--- config.mk ---
export PLATFORM = ihp-sg13g2
export DESIGN_NAME = alu_arbiter_flat
export DESIGN_NICKNAME = d
export VERILOG_FILES = /design/src/rtl/alu_arbiter_if.sv /design/src/rtl/alu_arbiter.sv /design/src/flat_wrapper.sv
export SDC_FILE = /design/constraint.sdc
export NUM_CORES = 1
export LEC_CHECK = 0
export ABC_AREA = 1
export BUFFER_PORTS_ARGS = -buffer_cell sg13g2_buf_2
export CAP_MARGIN = 5
export CORE_MARGIN = 20
export CORE_UTILIZATION = 51
export CTS_CLUSTER_SIZE = 8
export DETAILED_ROUTE_END_ITERATION = 7
export GPL_TIMING_DRIVEN = 0
export HOLD_SLACK_MARGIN = 0.08
export PLACE_DENSITY = 0.87
export RECOVER_POWER = 100
export SLEW_MARGIN = 10
export SYNTH_ARGS = -nofsm -noshare
export SYNTH_HDL_FRONTEND = slang
export SYNTH_SLANG_ARGS = --single-unit
--- constraint.sdc ---
create_clock -name clk -period 6.2 [get_ports clk]
set_input_delay 0 -clock clk [delete_from_list [all_inputs] [get_ports clk]]
set_output_delay 0 -clock clk [all_outputs]
set_load 0.005 [all_outputs]
--- src/rtl/alu_arbiter_if.sv ---
// rtl/alu_arbiter_if.sv - request/response channel bundle between ALU clients and alu_arbiter
interface alu_arbiter_if #(
  parameter int NUM_REQ = 4
);
  logic [NUM_REQ-1:0]    req_valid;
  logic [NUM_REQ-1:0]    req_ready;
  logic [32*NUM_REQ-1:0] req_src_1;
  logic [32*NUM_REQ-1:0] req_src_2;
  logic [NUM_REQ-1:0]    rsp_valid;
  logic [NUM_REQ-1:0]    rsp_ready;
  logic [32:0]           rsp_result;

  modport master (
    output req_valid, req_src_1, req_src_2, rsp_ready,
    input  req_ready, rsp_valid, rsp_result
  );

  modport slave (
    input  req_valid, req_src_1, req_src_2, rsp_ready,
    output req_ready, rsp_valid, rsp_result
  );
endinterface

--- src/rtl/alu_arbiter.sv ---
// rtl/alu_arbiter.sv - round-robin sharing of one ALU among NUM_REQ requesters
// Optional completed-operation counter enabled by macro ALU_ARBITER_OP_COUNT_EN.
module alu_arbiter #(
  parameter int NUM_REQ     = 4,
  parameter int ALU_LATENCY = 1
) (
  input  logic        clk,
  input  logic        rst,
  alu_arbiter_if.slave bus,
  output logic [31:0] alu_src_1,
  output logic [31:0] alu_src_2,
  input  logic [32:0] alu_result,
  output logic        busy,
  output logic [15:0] op_count
);
  localparam int GW = (NUM_REQ < 2) ? 1 : $clog2(NUM_REQ);
  localparam int CW = (ALU_LATENCY < 2) ? 1 : $clog2(ALU_LATENCY + 1);

  typedef enum logic [1:0] {IDLE, EXEC, RESP} state_t;

  state_t              state, state_next;
  logic [GW-1:0]       last_grant;
  logic [GW-1:0]       grant;
  logic [CW-1:0]       cnt;
  logic [31:0]         op_1, op_2;
  logic [32:0]         result_q;
  logic [GW-1:0]       win_idx;
  logic [GW-1:0]       scan_idx;
  logic                win_found;
  logic [NUM_REQ-1:0]  ready_vec;
  logic [NUM_REQ-1:0]  valid_vec;
  logic                accept;
  logic                rsp_fire;

  // Scan upward from the requester after the last one served, wrapping around.
  always_comb begin
    win_found = 1'b0;
    win_idx   = '0;
    scan_idx  = '0;
    for (int k = 1; k <= NUM_REQ; k++) begin
      scan_idx = GW'((int'(last_grant) + k) % NUM_REQ);
      if (!win_found && bus.req_valid[scan_idx]) begin
        win_found = 1'b1;
        win_idx   = scan_idx;
      end
    end
  end

  always_comb begin
    state_next = state;
    ready_vec  = '0;
    valid_vec  = '0;
    accept     = 1'b0;
    rsp_fire   = 1'b0;
    case (state)
      IDLE: begin
        if (win_found) begin
          ready_vec[win_idx] = 1'b1;
          accept             = 1'b1;
          state_next         = EXEC;
        end
      end
      EXEC: begin
        if (cnt == CW'(1)) state_next = RESP;
      end
      RESP: begin
        valid_vec[grant] = 1'b1;
        if (bus.rsp_ready[grant]) begin
          rsp_fire   = 1'b1;
          state_next = IDLE;
        end
      end
      default: state_next = IDLE;
    endcase
  end

  always_ff @(posedge clk or posedge rst) begin
    if (rst) begin
      state      <= IDLE;
      last_grant <= GW'(NUM_REQ - 1);
      grant      <= '0;
      cnt        <= '0;
      op_1       <= '0;
      op_2       <= '0;
      result_q   <= '0;
    end else begin
      state <= state_next;
      if (accept) begin
        op_1  <= bus.req_src_1[32*win_idx +: 32];
        op_2  <= bus.req_src_2[32*win_idx +: 32];
        grant <= win_idx;
        cnt   <= CW'(ALU_LATENCY);
      end
      if (state == EXEC) begin
        cnt <= cnt - CW'(1);
        if (cnt == CW'(1)) result_q <= alu_result;
      end
      if (rsp_fire) last_grant <= grant;
    end
  end

`ifdef ALU_ARBITER_OP_COUNT_EN
  logic [15:0] op_count_q;

  always_ff @(posedge clk or posedge rst) begin
    if (rst) begin
      op_count_q <= '0;
    end else if (rsp_fire && op_count_q != 16'hFFFF) begin
      op_count_q <= op_count_q + 16'd1;
    end
  end

  assign op_count = op_count_q;
`else
  assign op_count = 16'h0000;
`endif

  assign bus.req_ready  = ready_vec;
  assign bus.rsp_valid  = valid_vec;
  assign bus.rsp_result = result_q;
  assign alu_src_1      = op_1;
  assign alu_src_2      = op_2;
  assign busy           = (state != IDLE);
endmodule

--- src/flat_wrapper.sv ---
// flat-port wrapper written by rule: the top's interface ports become plain ports
module alu_arbiter_flat 
#(
  parameter int NUM_REQ     = 4,
  parameter int ALU_LATENCY = 1
)
  (clk, rst, alu_src_1, alu_src_2, alu_result, busy, op_count, bus_req_valid, bus_req_src_1, bus_req_src_2, bus_rsp_ready, bus_req_ready, bus_rsp_valid, bus_rsp_result);
  alu_arbiter_if #(.NUM_REQ(NUM_REQ)) bus_i ();
  input  logic clk;
  input  logic rst;
  output logic [31:0] alu_src_1;
  output logic [31:0] alu_src_2;
  input  logic [32:0] alu_result;
  output logic busy;
  output logic [15:0] op_count;
  input wire logic [$bits(bus_i.req_valid)-1:0] bus_req_valid;
  input wire logic [$bits(bus_i.req_src_1)-1:0] bus_req_src_1;
  input wire logic [$bits(bus_i.req_src_2)-1:0] bus_req_src_2;
  input wire logic [$bits(bus_i.rsp_ready)-1:0] bus_rsp_ready;
  output wire logic [$bits(bus_i.req_ready)-1:0] bus_req_ready;
  output wire logic [$bits(bus_i.rsp_valid)-1:0] bus_rsp_valid;
  output wire logic [$bits(bus_i.rsp_result)-1:0] bus_rsp_result;
  assign bus_i.req_valid = bus_req_valid;
  assign bus_i.req_src_1 = bus_req_src_1;
  assign bus_i.req_src_2 = bus_req_src_2;
  assign bus_i.rsp_ready = bus_rsp_ready;
  assign bus_req_ready = bus_i.req_ready;
  assign bus_rsp_valid = bus_i.rsp_valid;
  assign bus_rsp_result = bus_i.rsp_result;
  alu_arbiter #(.NUM_REQ(NUM_REQ), .ALU_LATENCY(ALU_LATENCY)) u_core (.clk(clk), .rst(rst), .bus(bus_i), .alu_src_1(alu_src_1), .alu_src_2(alu_src_2), .alu_result(alu_result), .busy(busy), .op_count(op_count));
endmodule
==> results of run 1 <==
[critical path, cell delays in order, from the launching register on]
cell           delay, ns
dfrbpq_1            0.22
dlygate4sd3_1       0.44
buf_1               0.23
nand2_1             0.13
nand2_1             0.10
nor2_1              0.05
nor2_1              0.08
nand3_1             0.12
nand3_1             0.05
dlygate4sd2_1       0.22
buf_1               0.21
buf_1               0.17
buf_1               0.23
buf_1               0.18
buf_1               0.20
nand3_1             0.15
nand3_1             0.08
dlygate4sd3_1       0.38
nor2b_1             0.04
dlygate4sd3_1       0.38
nor2_1              0.06
[cell type report]
type | instances | area share, %
Clock buffer | 17 | 3.642
Buffer | 81 | 3.907
Tie cell | 16 | 0.5644
Clock inverter | 8 | 0.2116
Timing Repair Buffer | 695 | 36.47
Inverter | 18 | 0.5115
Multi-Input combinational cell | 654 | 29.93
Sequential cell | 104 | 24.76
[per-stage QoR]
step	area (um2)	setup WS [ns]	instances	util, %	hold slack (ns)
floorplan	12600	4.204	873	-	0.1313
global placement	16260	3.472	1277	68.95	0.1923
detailed placement	16840	3.731	1357	71.42	0.1935
CTS	21080	2.959	1593	89.38	0.1430
global route	20580	2.134	1593	87.23	0.1726
finish	20580	2.360	1593	87.23	0.1748
[cells by family (layout without fill, tap and decap cells)]
kind of cell,Yosys count,in the layout
mux,33,33
simple gates,572,572
buf+inv,99,819
compound gates,47,47
other cells,1,16
xor+xnor,2,2
flops,104,104
[cell usage in the layout (no fill, tap or decap), types with 2 or more instances in the layout]
cell and count:
buf_16 16, buf_1 242, nor3_1 7, dlygate4sd3_1 213
nand2_2 8, nor2_2 28, nand2b_1 25, nor2_1 90
buf_4 2, nand3_1 202, nand2_1 94, buf_2 308
dfrbpq_1 104, inv_1 24, tielo 16, nor2b_1 81
a21oi_2 9, o21ai_1 5, buf_8 11, nand4_1 2
mux2_1 33, a21oi_1 33, nor2b_2 34
[sequential cells by signal, summed over array words and instances, names as in the netlist]
signal	count
u_core.alu_src_1	32
u_core.alu_src_2	32
u_core.bus.rsp_result	33
u_core.cnt	1
u_core.grant	2
u_core.last_grant	2
u_core.state	2
[final timing paths]
check | from | end | slack [ns] | depth (start not counted)
worst max-delay path | u_core.last_grant[0]$_DFFE_PP1P_ | u_core.alu_src_1[10]$_DFFE_PP0P_ | 2.36 | 20
worst min-delay path | bus_rsp_ready[2] | u_core.last_grant[0]$_DFFE_PP1P_ | 0.17 | 5
worst max register to register | u_core.last_grant[0]$_DFFE_PP1P_ | u_core.alu_src_1[10]$_DFFE_PP0P_ | 2.36 | 20
worst min register to register | u_core.alu_src_1[10]$_DFFE_PP0P_ | u_core.alu_src_1[10]$_DFFE_PP0P_ | 0.32 | 2
max in group asynchronous | rst | u_core.bus.rsp_result[17]$_DFFE_PP0P_ | 5.33 | 6
min in group asynchronous | rst | u_core.alu_src_2[22]$_DFFE_PP0P_ | 0.27 | 4
[per-layer routing]
layer / up-vias / GRT usage, %
Metal1: 4351 / -
Metal2: 4781 / 49.59
Metal3: 1068 / 26.99
Metal4: 32 / 6.016
Metal5: - / 0.2158
==> reports/results.txt, run 1 <==
Worst-path clk slew: 0.03 ns
# Taps: 0
Slew Limit Fails: 0
Status: finished, violations left
First-pass GRT wire length: 84270 um
Syn-to-layout area delta: 64.73%
# diodes: 0
Max-fanout violation count: 1
Synth area leaders: dfrbpq_1 (41%), nand3_1 (15%), nor2b_1 (5.5%), nand2_1 (5.1%), mux2_1 (4.8%)
Max Root-Sink Buffers: 2
Pin count of the biggest net entering global routing: 17
Die area: 38610 um2
Type of the most critical hold path: in2reg
Share of layout cells above drive strength 1: 26.30%
Predominant post-synthesis flop cell: dfrbpq_1
Wire length on Metal2: 26610 um
Mux share of post-synthesis cell area: 4.794%
DR top layer: Metal5
Seq/Total Area, Yosys: 40.79%
Largest family of logic cells by synthesized area: simple AND/OR/NAND/NOR gates
Simple-Gate Fraction of Synth Area: 41.26%
Crit path DAT: 4.01 ns
Deepest level of the CTS H-tree: 4
Initial Util: 52.95%
Synth Register Bits: 104
Metal4 wire len: 9027 um
Final #Nets: 1886
Fmax achieved: 260.4 MHz
Max cap viols: 0
Worst setup SP type: register
CTS buffer count: 17
TNS Setup: 0 ns
Finish-stage setup viols: 0
# DRC: 0
Clock Latency Late Sink: 0.30 ns
Most frequent cells after synthesis: nand3_1 (202), dfrbpq_1 (104), nand2_1 (88), nor2b_1 (76), nor2_1 (74)
Fin. Hold Viols: 0
TritonCTS clock tree: done
Routability Congestion: 0.6441
Total area of sequential cells: 5095 um2
Mean routed wirelength per cell: 37.09 um
CTS resizes: 0
Compound-Gate Fraction of Synth Area: 3.850%
Worst Clk Skew: 0.005662 ns
Global router's overall resource usage: 19.88%
Sink Count: 104
Failing checks: max-fanout violations
Top-area cell type share of the netlist area: 40.79%
DIE WIDTH: 196.5 um
Hold-fix buffers at CTS: 211
Initial antenna violation count: 0
Io pins: 421
Area of the multi-input gates: 6158 um2
Final Cycle Share: 61.94%
Biggest area consumer among synthesized cells: dfrbpq_1
Post-DP HPWL: 37470 um
Setup CP Type: reg2reg
Synthesis Warnings: 1
CP max FO: 8
Setup crit end kind: register
Core Area: 23590 um2
CTS Root Cell: buf_8
Metal3 routed WL: 23190 um
WP data required: 6.37 ns
XOR/XNOR Fraction of Synth Area: 0.2324%
Worst slew pin tran: 0.3256 ns
Antenna Nets Post-Route: 0
Netlist cell types: 27
Setup Buffers After CTS: 0
Site row count: 40
Slew margin rel.: 87.02%
Netlist Area Pre-Place: 12490 um2
Vias in the first global route: 9887
Post-synthesis cell count: 858
Via count: 10232
Post-route minimum period: 3.840 ns
Count leader, synth: nand3_1
Starting DRC count in detailed routing: 1169
Congestion Overflow GR: 0
Port Buffers: 404
Chip height: 196.5 um
First-pass DRT Iterations: 5
FILL cells: 772
Detailed-route wire length: 59080 um
RSZ-0062 raised after global routing: no
Mapped Avg Cell Area: 14.56 um2
Avg Vias per Cell: 6.423
Power of run 1 is left out: the tool's default activity adds up to more than one toggle a clock period on the data nets, which glitch-free logic cannot reach.
==> inputs of run 2 (changes only) <==
--- a/config.mk
+++ b/config.mk
@@ -5,16 +5,16 @@
 export SDC_FILE = /design/constraint.sdc
 export NUM_CORES = 1
 export LEC_CHECK = 0
-export ABC_AREA = 1
+export ABC_AREA = 0
 export BUFFER_PORTS_ARGS = -buffer_cell sg13g2_buf_2
 export CAP_MARGIN = 5
 export CORE_MARGIN = 20
-export CORE_UTILIZATION = 51
+export CORE_UTILIZATION = 44
 export CTS_CLUSTER_SIZE = 8
 export DETAILED_ROUTE_END_ITERATION = 7
 export GPL_TIMING_DRIVEN = 0
 export HOLD_SLACK_MARGIN = 0.08
-export PLACE_DENSITY = 0.87
+export PLACE_DENSITY = 0.78
 export RECOVER_POWER = 100
 export SLEW_MARGIN = 10
 export SYNTH_ARGS = -nofsm -noshare
==> constraint.sdc (replaced) <==
create_clock -name clk -period 3.5 [get_ports clk]
set_input_delay 0 -clock clk [delete_from_list [all_inputs] [get_ports clk]]
set_output_delay 0 -clock clk [all_outputs]
set_load 0.005 [all_outputs]
==> reports/results.txt, run 2 <==
Initial antenna violation count: 0
Overall power: 7.854 mW
CP peak stage delay: 0.40 ns
# diodes: 0
Leak: 696.0 nW
Fmax achieved: 339.0 MHz
Via count: 9723
Global router's overall resource usage: 14.85%
DR top layer: Metal5
Total area of sequential cells: 5095 um2
Syn-to-layout area delta: 61.70%
Mapped Avg Cell Area: 14.93 um2
Starting DRC count in detailed routing: 860
Worst path cell trace: dlygate4sd3_1, buf_1, nand2b_1, a21o_1, a221oi_1, buf_4, buf_1, buf_1, mux2_1, dlygate4sd3_1, a21o_1, dlygate4sd3_1
Predominant post-synthesis flop cell: dfrbpq_1
Final WS setup: 0.5504 ns
CTS resizes: 0
Max-fanout violation count: 1
DIE WIDTH: 213.7 um
Synth Register Bits: 104
Type of the most critical hold path: in2reg
Slew Limit Fails: 0
Most frequent cells after synthesis: a21oi_1 (164), nor2_1 (118), dfrbpq_1 (104), mux2_1 (98), a21o_1 (66)
Metal3 routed WL: 21120 um
CP max FO: 8
Netlist Area Pre-Place: 13270 um2
Deepest level of the CTS H-tree: 4
Max Root-Sink Buffers: 2
Fin. Hold Viols: 0
Slew margin rel.: 88.76%
Synthesis Warnings: 1
Pin count of the biggest net entering global routing: 17
Final #Nets: 1917
Area of the multi-input gates: 7080 um2
Wire length on Metal2: 27590 um
Cell Area, Placed: 17670 um2
Routability Congestion: 0.6090
Setup crit end kind: register
Critical-path top delay cell: dlygate4sd3_1
Biggest area consumer among synthesized cells: dfrbpq_1
Max cap viols: 0
Count leader, synth: a21oi_1
Avg Vias per Cell: 5.987
Post-DP HPWL: 38460 um
DP Cell Count: 1394
Status: finished, violations left
Synth area leaders: dfrbpq_1 (38%), mux2_1 (13%), a21oi_1 (11%), nor2_1 (6.5%), a21o_1 (6.3%)
Crit path DAT: 3.13 ns
Peak supply drop: 4.474 mV
Share of layout cells above drive strength 1: 21.18%
Vias in the first global route: 9601
Final Core Density: 72.82%
Commonest non-fill, non-tap cell in the layout: buf_2
# Taps: 0
Pwr per Cell Area: 365.9 nW/um2
FILL cells: 1375
# DRC: 0
Setup CP Type: reg2reg
Worst setup SP type: register
CTS Root Cell: buf_8
Finished Layout Cells: 1624
Detailed-route wire length: 52390 um
Sink Count: 104
WP data required: 3.68 ns
Clock Latency Late Sink: 0.31 ns
Post-synthesis cell count: 889
TNS Setup: 0 ns
Pre-CTS setup slack: 1.260 ns
Site row count: 45
Worst slew pin tran: 0.2819 ns
Mean routed wirelength per cell: 32.26 um
Largest register FFs: 33
Netlist cell types: 29
First-pass GRT wire length: 75130 um
Finished Cell Area: 21460 um2
Port Buffers: 402
Finish-stage setup viols: 0
Final Cycle Share: 84.27%
Post-route minimum period: 2.950 ns
Die area: 45660 um2
Antenna Nets Post-Route: 0
Worst Clk Skew: 0.01313 ns
CTS buffer count: 17
Initial Util: 45.04%
TritonCTS clock tree: done
Chip height: 213.7 um
Metal4 wire len: 3552 um
Worst-path clk slew: 0.03 ns
Congestion Overflow GR: 0
Top-area cell type share of the netlist area: 38.38%
Failing checks: max-fanout violations
RSZ-0062 raised after global routing: no
Io pins: 421
Core Area: 29470 um2
Seq/Total Area, Yosys: 38.38%
Minimum hold slack: 0.1207 ns
First-pass DRT Iterations: 4
Most frequent cells in the layout: buf_2 (317), buf_1 (267), dlygate4sd3_1 (206)
[run 2: cell types whose count changed after synthesis, sizes merged, moves of 46 or more]
| cell | before | now |
|---|---|---|
| a21oi | 42 | 166 |
| a21o | 0 | 66 |
| mux2 | 33 | 98 |
| nand2 | 102 | 56 |
| nor2b | 115 | 22 |
| o21ai | 5 | 60 |
| nand3 | 202 | 0 |
[run 2: path summary, 6_finish.rpt]
kind / endpoint / slack [ns] / start / cells after the start
worst max-delay path: u_core.alu_src_1[29]$_DFFE_PP0P_ / 0.55 / u_core.last_grant[1]$_DFFE_PP1P_ / 12
worst min-delay path: u_core.last_grant[0]$_DFFE_PP1P_ / 0.12 / bus_rsp_ready[0] / 4
min in group asynchronous: u_core.alu_src_2[31]$_DFFE_PP0P_ / 0.20 / rst / 3
worst max register to register: u_core.alu_src_1[29]$_DFFE_PP0P_ / 0.55 / u_core.last_grant[1]$_DFFE_PP1P_ / 12
worst min register to register: u_core.state[0]$_DFFE_PP0P_ / 0.30 / u_core.cnt$_DFFE_PP0P_ / 1
max in group asynchronous: u_core.bus.rsp_result[12]$_DFFE_PP0P_ / 2.66 / rst / 6
[run 2: area by class of cell]
class,count,share of cell area (%)
plain buffers,102,4.150
clock buffers,17,3.491
clock inverters,8,0.2029
inverters,8,0.2029
multi-input cells,674,32.98
flip-flops and latches,104,23.74
tie cells,16,0.5410
repair buffers,695,34.69
[run 2: power breakdown]
part | switching [mW] | internal (mW)
registers | 0.195 | 2.41
clock network | 0.391 | 0.692
logic | 1.78 | 2.39
total | 2.36 | 5.49
[run 2: timing repair]
action | in CTS | in global routing
hold buffers | 205 | 0
setup endpoints to repair | 0 | 0
endpoints found under the hold margin | 98 | 0
setup buffers | 0 | 0
[run 2: layer usage]
| metal | up-vias | global-route usage, % |
|---|---|---|
| Metal5 | - | 0.09990 |
| Metal2 | 4629 | 39.31 |
| Metal3 | 494 | 21.10 |
| Metal4 | 4 | 1.136 |
| Metal1 | 4596 | - |
[run 2: critical path: cells and delay by family (launching register included)]
kind	cells	cell delay (ns)
flip-flops	1	0.17
buffers and inverters	7	1.86
multiplexers	1	0.21
AND/OR/NAND/NOR	1	0.17
AO/OA/AOI/OAI	3	0.41
[run 2: kinds of logic (layout without fill, tap and decap cells)]
kind of cell    Yosys count  after routing  synth area share, %
compound gates          312            312                24.00
simple gates            263            263                15.72
buf+inv                 110            830                8.160
flops                   104            104                38.38
mux                      99             99                13.68
other cells               1             16              0.05467
Power figures use the tool's default switching activity.
==> inputs of run 3 (changes only) <==
==> constraint.sdc (replaced) <==
create_clock -name clk -period 2.6 [get_ports clk]
set_input_delay 0 -clock clk [delete_from_list [all_inputs] [get_ports clk]]
set_output_delay 0 -clock clk [all_outputs]
set_load 0.005 [all_outputs]
==> reports/results.txt, run 3 (same netlist as run 2, synthesis figures left out) <==
Mean routed wirelength per cell: 32.66 um
# DRC: 0
Syn-to-layout area delta: 63.31%
Finished Cell Area: 21680 um2
Reg2Reg Depth: 12
Deepest level of the CTS H-tree: 4
DIE WIDTH: 213.7 um
Worst-path clk slew: 0.03 ns
Setup CP Type: reg2reg
Global router's overall resource usage: 15.11%
First-pass DRT Iterations: 4
RSZ-0062 raised after global routing: no
Slew Limit Fails: 0
Finished Layout Cells: 1632
Leak: 689.4 nW
Setup Buffers After CTS: 0
Worst setup SP type: register
Final #Nets: 1925
Worst r2r src: u_core.last_grant[1]$_DFFE_PP1P_
Sink Count: 104
Share of layout cells above drive strength 1: 21.81%
Slew margin rel.: 88.57%
Failing checks: max-fanout violations
CP max FO: 8
# diodes: 0
Fmax achieved: 403.6 MHz
Core Area: 29470 um2
Clock Latency Late Sink: 0.31 ns
Worst Clk Skew: 0.01128 ns
Largest register FFs: 33
Die area: 45660 um2
Port Buffers: 402
DP Cell Count: 1394
Pwr per Cell Area: 487.5 nW/um2
Worst reg2reg path endpoint: u_core.alu_src_1[29]$_DFFE_PP0P_
Site row count: 45
Post-route minimum period: 2.478 ns
Final Cycle Share: 95.30%
Antenna Nets Post-Route: 0
Commonest non-fill, non-tap cell in the layout: buf_2
Crit path DAT: 2.66 ns
Max-fanout violation count: 1
Type of the most critical hold path: in2reg
CTS Root Cell: buf_8
Max cap viols: 0
Avg Vias per Cell: 6.000
# Taps: 0
Initial antenna violation count: 0
Hold Path Sink: u_core.last_grant[1]$_DFFE_PP1P_
TritonCTS clock tree: done
Worst hold start: bus_rsp_ready[0]
WP data required: 2.78 ns
Post-DP HPWL: 38460 um
TNS Setup: 0 ns
Hold Path Cell Cnt: 4
Worst slew pin tran: 0.2865 ns
Fin. Hold Viols: 0
Via count: 9792
Vias in the first global route: 9620
Cell Area, Placed: 17670 um2
Initial Util: 45.04%
Status: finished, violations left
Most frequent cells in the layout: buf_2 (323), buf_1 (259), dlygate4sd3_1 (213)
Peak supply drop: 6.020 mV
Routability Congestion: 0.6090
Detailed-route wire length: 53300 um
FILL cells: 1359
First-pass GRT wire length: 76300 um
Finish-stage setup viols: 0
Final Core Density: 73.55%
Congestion Overflow GR: 0
Max Root-Sink Buffers: 2
CTS buffer count: 17
Io pins: 421
Starting DRC count in detailed routing: 942
R2r setup slk: 0.12 ns
Setup crit end kind: register
Pin count of the biggest net entering global routing: 17
Chip height: 213.7 um
[run 3: what timing repair did]
| action | in CTS | in global routing |
|---|---|---|
| endpoints found under the hold margin | 98 | 0 |
| hold buffers | 213 | 0 |
| endpoints found under the setup margin | 0 | 21 |
| gates resized for setup | 0 | 4 |
[run 3: worst max-delay path: stages (launching register included)]
cell and delay [ns]:
dfrbpq_1 0.20, buf_16 0.09, buf_1 0.14, nand2b_2 0.17
a21o_1 0.13, a221oi_1 0.16, buf_4 0.18, buf_8 0.09
buf_2 0.14, mux2_1 0.18, dlygate4sd3_1 0.38, a21o_1 0.12
dlygate4sd3_1 0.38
[run 3: where the power goes]
part / switching, mW / internal, mW
combinational: 2.42 / 3.19
sequential: 0.267 / 3.24
clock: 0.523 / 0.931
total: 3.21 / 7.36
[run 3: per-stage QoR]
step	hold slack, ns	setup WS [ns]	power [mW]
global placement	0.1921	-0.2990	7.365
CTS	0.1031	0.07022	10.53
global route	0.1263	0.01015	11.09
finish	0.1221	0.1223	10.57
floorplan	0.1313	0.6037	5.985
detailed placement	0.1933	0.3595	7.659
[run 3: final cells by class]
class / count / area (um2) / share of cell area [%]
buffer: 102 / 956.2 / 4.411
clock buffer: 17 / 749.3 / 3.457
clock inverter: 8 / 43.55 / 0.2009
inverter: 8 / 45.36 / 0.2092
multi-input combinational: 674 / 7089 / 32.70
sequential: 104 / 5095 / 23.50
tie: 16 / 116.1 / 0.5357
timing repair buffer: 703 / 7584 / 34.98
[run 3: worst max-delay path by stage]
stage | start | slack [ns] | end | depth (start not counted)
global route | u_core.last_grant[1]$_DFFE_PP1P_ | 0.01 | u_core.alu_src_1[29]$_DFFE_PP0P_ | 12
finish | u_core.last_grant[1]$_DFFE_PP1P_ | 0.12 | u_core.alu_src_1[29]$_DFFE_PP0P_ | 12
global placement | rst | -0.30 | u_core.alu_src_1[10]$_DFFE_PP0P_ | 2
detailed placement | u_core.last_grant[1]$_DFFE_PP1P_ | 0.36 | u_core.alu_src_2[27]$_DFFE_PP0P_ | 12
CTS | u_core.last_grant[1]$_DFFE_PP1P_ | 0.07 | u_core.alu_src_1[29]$_DFFE_PP0P_ | 12
floorplan | rst | 0.60 | u_core.alu_src_1[0]$_DFFE_PP0P_ | 1
[run 3: layer usage]
metal   up-vias  routed length, um  track usage [%]
Metal5        -                118          0.09990
Metal4        5               3538            1.116
Metal3      492              21310            21.17
Metal2     4687              28340            40.42
Metal1     4608                  -                -
